### src/rtl/clock_timekeeper_p.sv
// Centisecond timekeeper: divided tick, msec/sec/min/hour carry chain, run/hold,
// button time-set, 12/24-hour display mapping and an hh:mm alarm pulse.
`timescale 1ns/1ps

module clock_timekeeper_p #(
  parameter int CLK_DIV = 1_000_000,
  parameter int DIV_W   = 20
) (
  input  logic       clk,
  input  logic       rst,
  input  logic       run,
  input  logic       btn_hour,
  input  logic       btn_min,
  input  logic       btn_sec,
  input  logic       mode_12h,
  input  logic       alarm_en,
  input  logic [4:0] alarm_hour,
  input  logic [5:0] alarm_min,
  output logic [6:0] o_msec,
  output logic [5:0] o_sec,
  output logic [5:0] o_min,
  output logic [4:0] o_hour,
  output logic       o_pm,
  output logic       o_alarm
);

  localparam logic [DIV_W-1:0] DIV_MAX = DIV_W'(CLK_DIV - 1);

  logic [DIV_W-1:0] div_q, div_next;
  logic [6:0]       msec_q, msec_next;
  logic [5:0]       sec_q, sec_next;
  logic [5:0]       min_q, min_next;
  logic [4:0]       hour_q, hour_next;
  logic             hour_prev_q, min_prev_q, sec_prev_q;
  logic             hour_edge_q, min_edge_q, sec_edge_q;
  logic             alarm_q;

  logic tick;
  logic msec_wrap;
  logic sec_wrap;
  logic min_carry;
  logic min_wrap;
  logic alarm_hit;

  // NOTE: every signal gets a default at the top of always_comb so no path
  // leaves it unassigned, which would otherwise infer a latch.
  always_comb begin
    // A pending seconds-sync edge swallows the tick of the same cycle.
    tick      = run && (div_q == DIV_MAX) && !sec_edge_q;
    msec_wrap = tick && (msec_q == 7'd99);
    sec_wrap  = msec_wrap && (sec_q == 6'd59);
    // The minute button owns the minute field this cycle; the carry is dropped.
    min_carry = sec_wrap && !min_edge_q;
    min_wrap  = min_carry && (min_q == 6'd59);

    div_next  = div_q;
    msec_next = msec_q;
    sec_next  = sec_q;
    min_next  = min_q;
    hour_next = hour_q;

    if (sec_edge_q) begin
      div_next  = '0;
      msec_next = '0;
      sec_next  = '0;
    end else if (run) begin
      div_next = (div_q == DIV_MAX) ? '0 : div_q + DIV_W'(1);
      if (tick) begin
        msec_next = msec_wrap ? 7'd0 : msec_q + 7'd1;
        if (msec_wrap)
          sec_next = sec_wrap ? 6'd0 : sec_q + 6'd1;
      end
    end

    if (min_edge_q || min_carry)
      min_next = (min_q == 6'd59) ? 6'd0 : min_q + 6'd1;

    if (hour_edge_q || min_wrap)
      hour_next = (hour_q == 5'd23) ? 5'd0 : hour_q + 5'd1;

    alarm_hit = min_carry && alarm_en &&
                (hour_next == alarm_hour) && (min_next == alarm_min);
  end

  // NOTE: sequential state uses non-blocking assignments so every register
  // samples the pre-edge values, independent of statement order.
  always_ff @(posedge clk or negedge rst) begin
    if (!rst) begin
      div_q       <= '0;
      msec_q      <= '0;
      sec_q       <= '0;
      min_q       <= '0;
      hour_q      <= '0;
      hour_prev_q <= 1'b0;
      min_prev_q  <= 1'b0;
      sec_prev_q  <= 1'b0;
      hour_edge_q <= 1'b0;
      min_edge_q  <= 1'b0;
      sec_edge_q  <= 1'b0;
      alarm_q     <= 1'b0;
    end else begin
      div_q       <= div_next;
      msec_q      <= msec_next;
      sec_q       <= sec_next;
      min_q       <= min_next;
      hour_q      <= hour_next;
      hour_prev_q <= btn_hour;
      min_prev_q  <= btn_min;
      sec_prev_q  <= btn_sec;
      hour_edge_q <= btn_hour & ~hour_prev_q;
      min_edge_q  <= btn_min & ~min_prev_q;
      sec_edge_q  <= btn_sec & ~sec_prev_q;
      alarm_q     <= alarm_hit;
    end
  end

  // Display mapping only; the internal hour stays in 24-hour form.
  always_comb begin
    o_hour = hour_q;
    o_pm   = 1'b0;
    if (mode_12h) begin
      o_pm = (hour_q >= 5'd12);
      if (hour_q == 5'd0)
        o_hour = 5'd12;
      else if (hour_q > 5'd12)
        o_hour = hour_q - 5'd12;
    end
  end

  assign o_msec  = msec_q;
  assign o_sec   = sec_q;
  assign o_min   = min_q;
  assign o_alarm = alarm_q;

endmodule

### config.mk
export PLATFORM = asap7
export DESIGN_NAME = clock_timekeeper_p
export DESIGN_NICKNAME = d
export VERILOG_FILES = /design/src/rtl/clock_timekeeper_p.sv
export SDC_FILE = /design/constraint.sdc
export NUM_CORES = 1
export LEC_CHECK = 0
export BUFFER_PORTS_ARGS = -buffer_cell BUFx4_ASAP7_75t_R
export CAP_MARGIN = 40
export CORE_UTILIZATION = 50
export CORNER = WC
export DETAILED_ROUTE_END_ITERATION = 10
export PLACE_DENSITY = 0.73
export SLEW_MARGIN = 25
export SYNTH_ARGS = -nofsm -noshare
export SYNTH_HDL_FRONTEND = slang
export SYNTH_SLANG_ARGS = --single-unit
### constraint.sdc
# times in ps, capacitances in fF
create_clock -name clk -period 655 [get_ports clk]
set_input_delay 131 -clock clk [delete_from_list [all_inputs] [get_ports clk]]
set_output_delay 131 -clock clk [all_outputs]
set_load 5 [all_outputs]
==> flow_metrics.py, run 1 <==
metrics = {
    "clock_tree": {
        "cts_tree": "built",
        "cts_resized": 0,
        "cts_buffer_depth": 2,
        "cts_max_level": 2,
        "cts_hold_buf": 0,
        "cts.sinks": 51,
        "clk_pin_slew_ps": 75,
        "clk_latency_ps": 89,
        "cts-root-buf": "BUFx2",
        "numCtsBuffers": 5,
        "post-cts-setup-buffers": 0,
    },
    "timing": {
        "timing_hold_violations_final": 0,
        "drv_slew": 0,
        "post-route-min-period_ps": 629,
        "rsz0062_at_grt": "no",
        "finalSetupTns_ps": 0,
        "finClkSkew_ps": 11.1,
        "finalCritPeriodShare_pct": 96.0,
        "setup_viol": 0,
        "worstMarginPinSlew_ps": 182,
        "relSlewSlack_pct": 43.1,
        "timing.fmax_mhz": 1590,
    },
    "yosys": {
        "ys_ff_latch": 51,
        "synth_flop_cell": "DFFASRHQNx1",
        "ys_types": 31,
        "synth_cells": 337,
        "syn_area_per_cell_um2": 0.139,
        "synthesis.area_um2": 46.8,
        "yosysWarnings": 1,
        "synth.yosys.seq_area_share_pct": 41.3,
        "synthArstFlopShare_pct": 100,
    },
    "routing": {
        "routedWlPerCell_um": 1.73,
        "routed_via_density": 6.80,
        "dr.first_iter.drc_count": 99,
        "wl_um": 888,
        "via_count": 3489,
        "firstDrtPassIters": 4,
        "route.detailed.drc": 0,
        "drtAntennaViolNets": 0,
    },
    "place": {
        "placed_area_um2": 55.8,
        "placed_cells": 505,
        "hpwl_um": 693,
        "port_buffers": 44,
        "gp_congestion": 0.563,
    },
    "final_layout": {
        "multiInputGateArea_um2": 24.6,
        "postLayoutCellArea_um2": 56.6,
        "register_area_um2": 19.3,
        "final_nets": 461,
        "fill_cells": 521,
        "drive_gt1_share_pct": 33.6,
        "area_growth_pct": 20.8,
        "most-common-layout-cells": "51 x DFFASRHQNx1, 51 x TIEHIx1, 44 x BUFx4, 39 x INVx1",
        "diodes": 0,
        "stdcell_count": 513,
    },
    "grt": {
        "grt_pass1_wl_mm": 1.46,
        "m2_usage_pct": 19.4,
        "grt_usage_pct": 8.15,
        "grt_pass1_vias": 3161,
        "gr-usage-m3_pct": 16.2,
        "grt_max_degree": 52,
        "grt_use_m4_pct": 2.31,
        "globalRoute.busiestLayer": "M2",
        "grt-ovfl-total": 0,
    },
    "critical_path": {
        "crit_path_frequent_cell": "AND5x1",
        "cp_data_required_time_ps": 717,
        "slowest_delay_ps": 123,
        "arrival_ps": 691,
        "end_kind": "flip-flop",
        "criticalPathCategory": "flip-flop to flip-flop",
        "cp_slowest_cell": "DFFASRHQNx1",
        "path_delay_family": "simple AND/OR/NAND/NOR gates",
        "worstPathMaxFanout": 4,
        "crit_path_start_kind": "flip-flop",
        "worstPathBufferInverterCount": 0,
        "path_cells": "OR4x1 -> OR3x1 -> NOR2x1 -> AND5x1 -> AND5x1 -> AND5x1 -> AND5x1 -> AND5x2",
    },
    "hold_path": {
        "hold_class": "input port to flip-flop",
    },
    "status": {
        "outcome": "finished, final reports clean",
    },
    "floorplan": {
        "initial_utilization_pct": 51.5,
        "die_y_um": 11.7,
        "core_um2": 90.8,
        "fp.dieArea_um2": 136,
        "io_pins": 45,
        "rows": 35,
        "die_w_um": 11.7,
    },
    "power_and_ir_drop": {
        "ir_drop_mv": 2.01,
        "p_per_area_nw_per_um2": 3890,
        "p_leak_uw": 0.593,
    },
    "flow_run": {
        "maxCapViolations": 0,
    },
}
==> cell type report <==
class | count | area share (%)
Clock buffer | 6 | 0.954
Clock inverter | 2 | 0.335
Inverter | 39 | 3.02
Multi-Input combinational cell | 231 | 43.6
Sequential cell | 51 | 34.2
Tap cell | 70 | 3.61
Tie cell | 51 | 3.94
Timing Repair Buffer | 63 | 10.4
==> Yosys cell counts, drive strengths merged (11+ instances only) <==
| cell | n | area [µm²] |
|---|---|---|
| AND2 | 23 | 2.01 |
| OR2 | 13 | 1.14 |
| OR3 | 23 | 2.01 |
| AO21 | 15 | 1.31 |
| XNOR2 | 15 | 2.42 |
| OR4 | 12 | 1.22 |
| AND3 | 24 | 2.10 |
| DFFASRHQN | 51 | 19.3 |
| INV | 39 | 1.71 |
| BUF | 15 | 1.09 |
| NAND2 | 20 | 1.75 |
| NOR2 | 11 | 0.962 |
==> power by group <==
part / total (µW) / switching [µW] / internal (µW) / leakage (µW)
clock: 35.3 / 23.5 / 11.8 / 0.0112
sequential: 71.4 / 10.2 / 61.1 / 0.103
combinational: 113 / 58.3 / 54.4 / 0.479
==> routing by layer <==
metal | share of wire [%] | routed length (µm) | vias to the layer above
M5 | 2.4 | 21 | 0
M2 | 39 | 345 | 1896
M4 | 10 | 90 | 27
M3 | 49 | 431 | 228
M7 | 0 | 0 | -
M1 | - | - | 1338
M6 | 0 | 0 | 0
==> worst paths after layout <==
check,startpoint,end,slack (ps),cells past startpoint
min in group asynchronous,rst,div_q[12],66,1
setup reg to reg,div_q[1],o_alarm,26,8
hold reg to reg,hour_prev_q,hour_edge_q,86,1
setup / recovery,div_q[1],o_alarm,26,8
hold / removal,btn_sec,sec_prev_q,39,1
max in group asynchronous,rst,o_alarm,532,1
==> cell families after synthesis <==
family	Yosys count	synth area share (%)
xor+xnor	21	7.23
simple gates	157	32.0
compound gates	53	13.4
buf+inv	54	5.98
flops	51	41.3
other cells	1	0.0934
==> sequential cells by signal (all words and copies together) (netlist names) <==
name	count
div_q	20
hour_q	5
sec_prev_q	1
sec_edge_q	1
hour_edge_q	1
o_min	6
min_prev_q	1
hour_prev_q	1
o_msec	7
o_sec	6
min_edge_q	1
o_alarm	1
==> through the flow <==
step | utilization, % | hold WS [ps] | power [µW] | setup WS, ps
floorplan | - | 90.5 | 162 | 37.1
global placement | 61.5 | 91.8 | 186 | 48.3
detailed placement | 61.5 | 92.6 | 186 | 41.3
CTS | 62.3 | 37.3 | 220 | 29.4
global route | 62.3 | 30.6 | 229 | 15.6
finish | 62.3 | 39.2 | 220 | 25.9
No activity file was read; power rests on OpenSTA's default activity.
==> inputs of run 2 (changes only) <==
--- a/config.mk
+++ b/config.mk
@@ -11,6 +11,7 @@
 export CORNER = WC
 export DETAILED_ROUTE_END_ITERATION = 10
 export PLACE_DENSITY = 0.73
+export REMOVE_ABC_BUFFERS = 1
 export SLEW_MARGIN = 25
 export SYNTH_ARGS = -nofsm -noshare
 export SYNTH_HDL_FRONTEND = slang
==> flow_metrics.py, run 2 (same netlist as run 1, synthesis figures left out) <==
metrics = {
    "final_layout": {
        "diodes": 0,
        "final_nets": 464,
        "register_area_um2": 19.3,
        "area_growth_pct": 21.2,
        "drive_gt1_share_pct": 34.1,
        "multiInputGateArea_um2": 24.6,
        "largest_reg_flops": 20,
        "fill_cells": 515,
        "most-common-layout-cells": "51 x DFFASRHQNx1, 51 x TIEHIx1, 44 x BUFx4, 39 x INVx1, 28 x BUFx2",
        "top_register": "div_q",
        "final_util_pct": 62.5,
    },
    "timing": {
        "setup_viol": 0,
        "finalCritPeriodShare_pct": 95.2,
        "drv_slew": 0,
        "timing_hold_violations_final": 0,
        "finalSetupTns_ps": 0,
        "finClkSkew_ps": 10.2,
        "post-route-min-period_ps": 623,
        "relSlewSlack_pct": 43.2,
        "rsz0062_at_grt": "no",
        "timing.fmax_mhz": 1600,
        "worstMarginPinSlew_ps": 182,
    },
    "power_and_ir_drop": {
        "combinationalPowerShare_pct": 52.0,
        "pwr-share-clk_pct": 16.1,
        "sequentialPowerShare_pct": 31.9,
        "p_int_uw": 128,
        "p_leak_uw": 0.597,
        "p_sw_share_pct": 41.8,
        "p_sw_uw": 92.5,
        "ir_drop_mv": 1.92,
        "p_per_area_nw_per_um2": 3900,
    },
    "grt": {
        "grt-ovfl-total": 0,
        "grt_usage_pct": 8.25,
        "grt_pass1_wl_mm": 1.49,
        "grt_pass1_vias": 3264,
        "grt_max_degree": 52,
    },
    "floorplan": {
        "fp.dieArea_um2": 136,
        "core_um2": 90.8,
        "io_pins": 45,
        "initial_utilization_pct": 51.5,
        "die_y_um": 11.7,
        "rows": 35,
        "die_w_um": 11.7,
    },
    "clock_tree": {
        "post-cts-setup-buffers": 0,
        "cts.sinks": 51,
        "numCtsBuffers": 5,
        "cts-root-buf": "BUFx2",
        "clk_pin_slew_ps": 72,
        "clk_latency_ps": 87,
        "cts_hold_buf": 0,
        "cts_tree": "built",
        "cts_max_level": 2,
        "cts_buffer_depth": 2,
        "cts_resized": 0,
    },
    "critical_path": {
        "arrival_ps": 685,
        "worstPathMaxFanout": 6,
        "criticalPathCategory": "flip-flop to flip-flop",
        "crit_path_start_kind": "flip-flop",
        "end_kind": "flip-flop",
        "cp_data_required_time_ps": 716,
    },
    "routing": {
        "wl_m2_um": 372,
        "routedWlPerCell_um": 1.75,
        "wl_um": 904,
        "via_count": 3512,
        "routed_via_density": 6.81,
        "drtAntennaViolNets": 0,
        "firstDrtPassIters": 4,
        "dr.first_iter.drc_count": 70,
        "route.detailed.drc": 0,
        "dr_wl_m3_um": 429,
        "wl_m4_um": 80,
    },
    "place": {
        "hpwl_um": 697,
        "port_buffers": 44,
        "gp_congestion": 0.591,
    },
    "hold_path": {
        "hold_class": "input port to flip-flop",
    },
    "flow_run": {
        "maxCapViolations": 0,
    },
    "status": {
        "outcome": "finished, final reports clean",
    },
}
[run 2: stage by stage]
stage | setup slack (ps) | instances | power, µW | cell area, µm² | hold WS (ps)
after floorplan | 25.7 | 372 | 155 | 47.9 | 90.5
after global placement | 45.8 | 508 | 186 | 56.0 | 91.5
after detailed placement | 41.5 | 508 | 187 | 56.0 | 91.6
after CTS | 34.0 | 516 | 222 | 56.8 | 41.8
after global routing | 15.8 | 516 | 230 | 56.8 | 34.8
final | 31.7 | 516 | 221 | 56.8 | 42.0
[run 2: final cells by class]
type                       instances  area share (%)
tap                               70            3.60
sequential                        51            34.1
timing repair buffer              66            10.7
clock inverter                     1           0.180
multi-input combinational        231            43.4
inverter                          39            3.01
clock buffer                       7            1.08
tie                               51            3.93
[run 2: power groups by stage]
stage,Sequential (µW),Clock (µW),Combinational (µW)
global placement,72.1,0,114
finish,70.7,35.6,115
floorplan,75.8,0,79.4
detailed placement,72.2,0,115
global route,71.6,38.3,120
CTS,70.7,36.0,115
[run 2: worst paths after layout]
check	from	cells past startpoint	slack, ps	endpoint
worst max-delay path	div_q[1]	8	32	div_q[19]
worst min-delay path	btn_min	1	42	min_prev_q
worst max register to register	div_q[1]	8	32	div_q[19]
worst min register to register	sec_prev_q	1	81	sec_edge_q
max in group asynchronous	rst	1	535	o_msec[1]
min in group asynchronous	rst	1	67	div_q[13]
[run 2: layer usage]
layer,up-vias,track usage [%],share of wire [%]
M4,27,2.10,8.8
M2,1944,20.5,41
M1,1343,-,-
M7,-,0,0
M3,198,16.0,47
M5,0,1.78,2.4
M6,0,0,0
[run 2: worst max-delay path, stage by stage, from the launching register on]
cell	delay (ps)
DFFASRHQNx1	121
OR4x1	83
OR3x1	67
OR4x1	88
OR5x1	94
OR2x2	51
NOR2x1	21
AND4x1	46
AO21x1	24
==> inputs of run 3 (changes only) <==
--- a/config.mk
+++ b/config.mk
@@ -10,7 +10,8 @@
 export CORE_UTILIZATION = 50
 export CORNER = WC
 export DETAILED_ROUTE_END_ITERATION = 10
-export PLACE_DENSITY = 0.73
+export PLACE_DENSITY = 0.81
+export RECOVER_POWER = 25
 export REMOVE_ABC_BUFFERS = 1
 export SLEW_MARGIN = 25
 export SYNTH_ARGS = -nofsm -noshare
==> flow_metrics.py, run 3 (same netlist as run 1, synthesis figures left out) <==
metrics = {
    "grt": {
        "grt_pass1_vias": 3392,
        "grt_usage_pct": 8.45,
        "grt-ovfl-total": 0,
        "grt_max_degree": 52,
        "grt_pass1_wl_mm": 1.54,
    },
    "final_layout": {
        "fill_cells": 471,
        "top_register": "div_q",
        "final_nets": 460,
        "diodes": 0,
        "most-common-layout-cells": "51 x DFFASRHQNx1, 51 x TIEHIx1, 43 x BUFx4, 39 x INVx1",
        "area_growth_pct": 20.9,
        "drive_gt1_share_pct": 33.5,
        "largest_reg_flops": 20,
    },
    "critical_path": {
        "end_kind": "flip-flop",
        "reg2reg_slack_ps": 28,
        "crit_path_start_kind": "flip-flop",
        "timing.rr.end": "o_alarm",
        "worstPathMaxFanout": 4,
        "r2r_cells": 8,
        "cp_slowest_cell": "DFFASRHQNx1",
        "arrival_ps": 692,
        "slowest_delay_ps": 114,
        "worstPathBufferInverterCount": 0,
        "path_delay_family": "simple AND/OR/NAND/NOR gates",
        "rr_startpoint": "o_msec[0]",
        "criticalPathCategory": "flip-flop to flip-flop",
        "path_cells": "OR3x1 -> OR5x1 -> OR5x1 -> OR3x1 -> AO32x1 -> XOR2x2 -> AND5x1 -> AND5x2",
        "cp_data_required_time_ps": 720,
        "path_depth": 8,
    },
    "clock_tree": {
        "cts_resized": 0,
        "cts-root-buf": "BUFx2",
        "cts_max_level": 2,
        "clk_pin_slew_ps": 78,
        "cts.sinks": 51,
        "cts_buffer_depth": 2,
        "post-cts-setup-buffers": 0,
        "numCtsBuffers": 5,
        "clk_latency_ps": 91,
        "cts_tree": "built",
        "cts_hold_buf": 0,
    },
    "timing": {
        "drv_slew": 52,
        "timing_hold_violations_final": 0,
        "worstMarginPinSlew_ps": 347,
        "timing.fmax_mhz": 1590,
        "finalSetupTns_ps": 0,
        "relSlewSlack_pct": -8.31,
        "post-route-min-period_ps": 627,
        "setup_viol": 0,
        "finalCritPeriodShare_pct": 95.8,
        "final.setup.worst_slack_ps": 27.6,
        "finClkSkew_ps": 12.5,
        "rsz0062_at_grt": "no",
    },
    "floorplan": {
        "io_pins": 45,
        "core_um2": 90.8,
        "rows": 35,
        "fp.dieArea_um2": 136,
        "die_y_um": 11.7,
        "die_w_um": 11.7,
        "initial_utilization_pct": 51.5,
    },
    "hold_path": {
        "hold_path.startpoint": "btn_min",
        "min_path_cells": 1,
        "min_to": "min_prev_q",
        "hold_class": "input port to flip-flop",
    },
    "power_and_ir_drop": {
        "p_sw_share_pct": 41.1,
        "p_leak_uw": 0.596,
        "p_int_uw": 133,
        "p_sw_uw": 93.0,
        "combinationalPowerShare_pct": 50.3,
        "p_per_area_nw_per_um2": 4000,
        "sequentialPowerShare_pct": 31.5,
        "pwr-share-clk_pct": 18.2,
        "ir_drop_mv": 2.19,
    },
    "routing": {
        "route.detailed.drc": 0,
        "via_count": 3566,
        "firstDrtPassIters": 3,
        "drtAntennaViolNets": 0,
        "wl_um": 909,
        "wl_m2_um": 333,
        "routedWlPerCell_um": 1.78,
        "routed_via_density": 6.96,
        "dr_wl_m3_um": 453,
        "dr.first_iter.drc_count": 195,
        "wl_m4_um": 99,
    },
    "place": {
        "dpl_worst_slack_ps": 42.8,
        "hpwl_um": 704,
        "port_buffers": 44,
        "gp_congestion": 0.553,
    },
    "flow_run": {
        "maxCapViolations": 0,
    },
    "status": {
        "violations": "slew limit",
        "outcome": "finished with violations",
    },
}
==> run 3: cell count changes in the layout (fill, tap and decap cells not counted), sizes merged <==
cell,previous run,this run
BUF,73,69
==> run 3: per-stage QoR <==
step	hold slack [ps]	std cells	util, %	cell area (µm²)	total power, µW
floorplan	90.5	372	-	47.9	155
global placement	91.2	504	61.4	55.8	185
detailed placement	92.3	504	61.4	55.8	186
CTS	37.4	512	62.4	56.6	227
global route	32.5	512	62.3	56.6	235
finish	37.3	512	62.3	56.6	226
==> run 3: power by group through the flow <==
stage	clock (µW)	sequential [µW]	combinational [µW]
after floorplan	0	75.8	79.4
after global placement	0	72.6	112
after detailed placement	0	73.0	113
after CTS	41.4	71.3	114
after global routing	43.7	72.4	119
final	41.1	71.4	114
==> run 3: final cells by class <==
class	count	area [µm²]	share of cell area, %
timing repair buffer	62	5.77	10.2
tie	51	2.23	3.94
clock inverter	1	0.117	0.206
inverter	39	1.71	3.01
tap	70	2.04	3.61
multi-input combinational	231	24.6	43.5
sequential	51	19.3	34.1
clock buffer	7	0.773	1.36
==> run 3: worst register-to-register path: cells and delay by family, from the launching register on <==
kind / cells / stage delay, ps
XOR/XNOR: 1 / 53
flip-flops: 1 / 114
AO/OA/AOI/OAI: 1 / 54
AND/OR/NAND/NOR: 6 / 382
==> run 3: worst max path at each step <==
stage / from / slack [ps] / end
finish: o_msec[0] / 28 / o_alarm
global route: div_q[1] / 17 / o_msec[6]
CTS: o_msec[0] / 32 / o_alarm
detailed placement: div_q[1] / 43 / o_alarm
global placement: div_q[1] / 50 / o_alarm
floorplan: hour_q[0] / 26 / o_alarm
==> run 3: metal layers <==
metal | up-vias | global-route usage [%] | part of all wire (%)
M4 | 30 | 2.45 | 11
M1 | 1336 | - | -
M5 | 0 | 1.68 | 2.3
M7 | - | 0 | 0
M3 | 250 | 17.4 | 50
M2 | 1950 | 19.6 | 37
M6 | 0 | 0 | 0
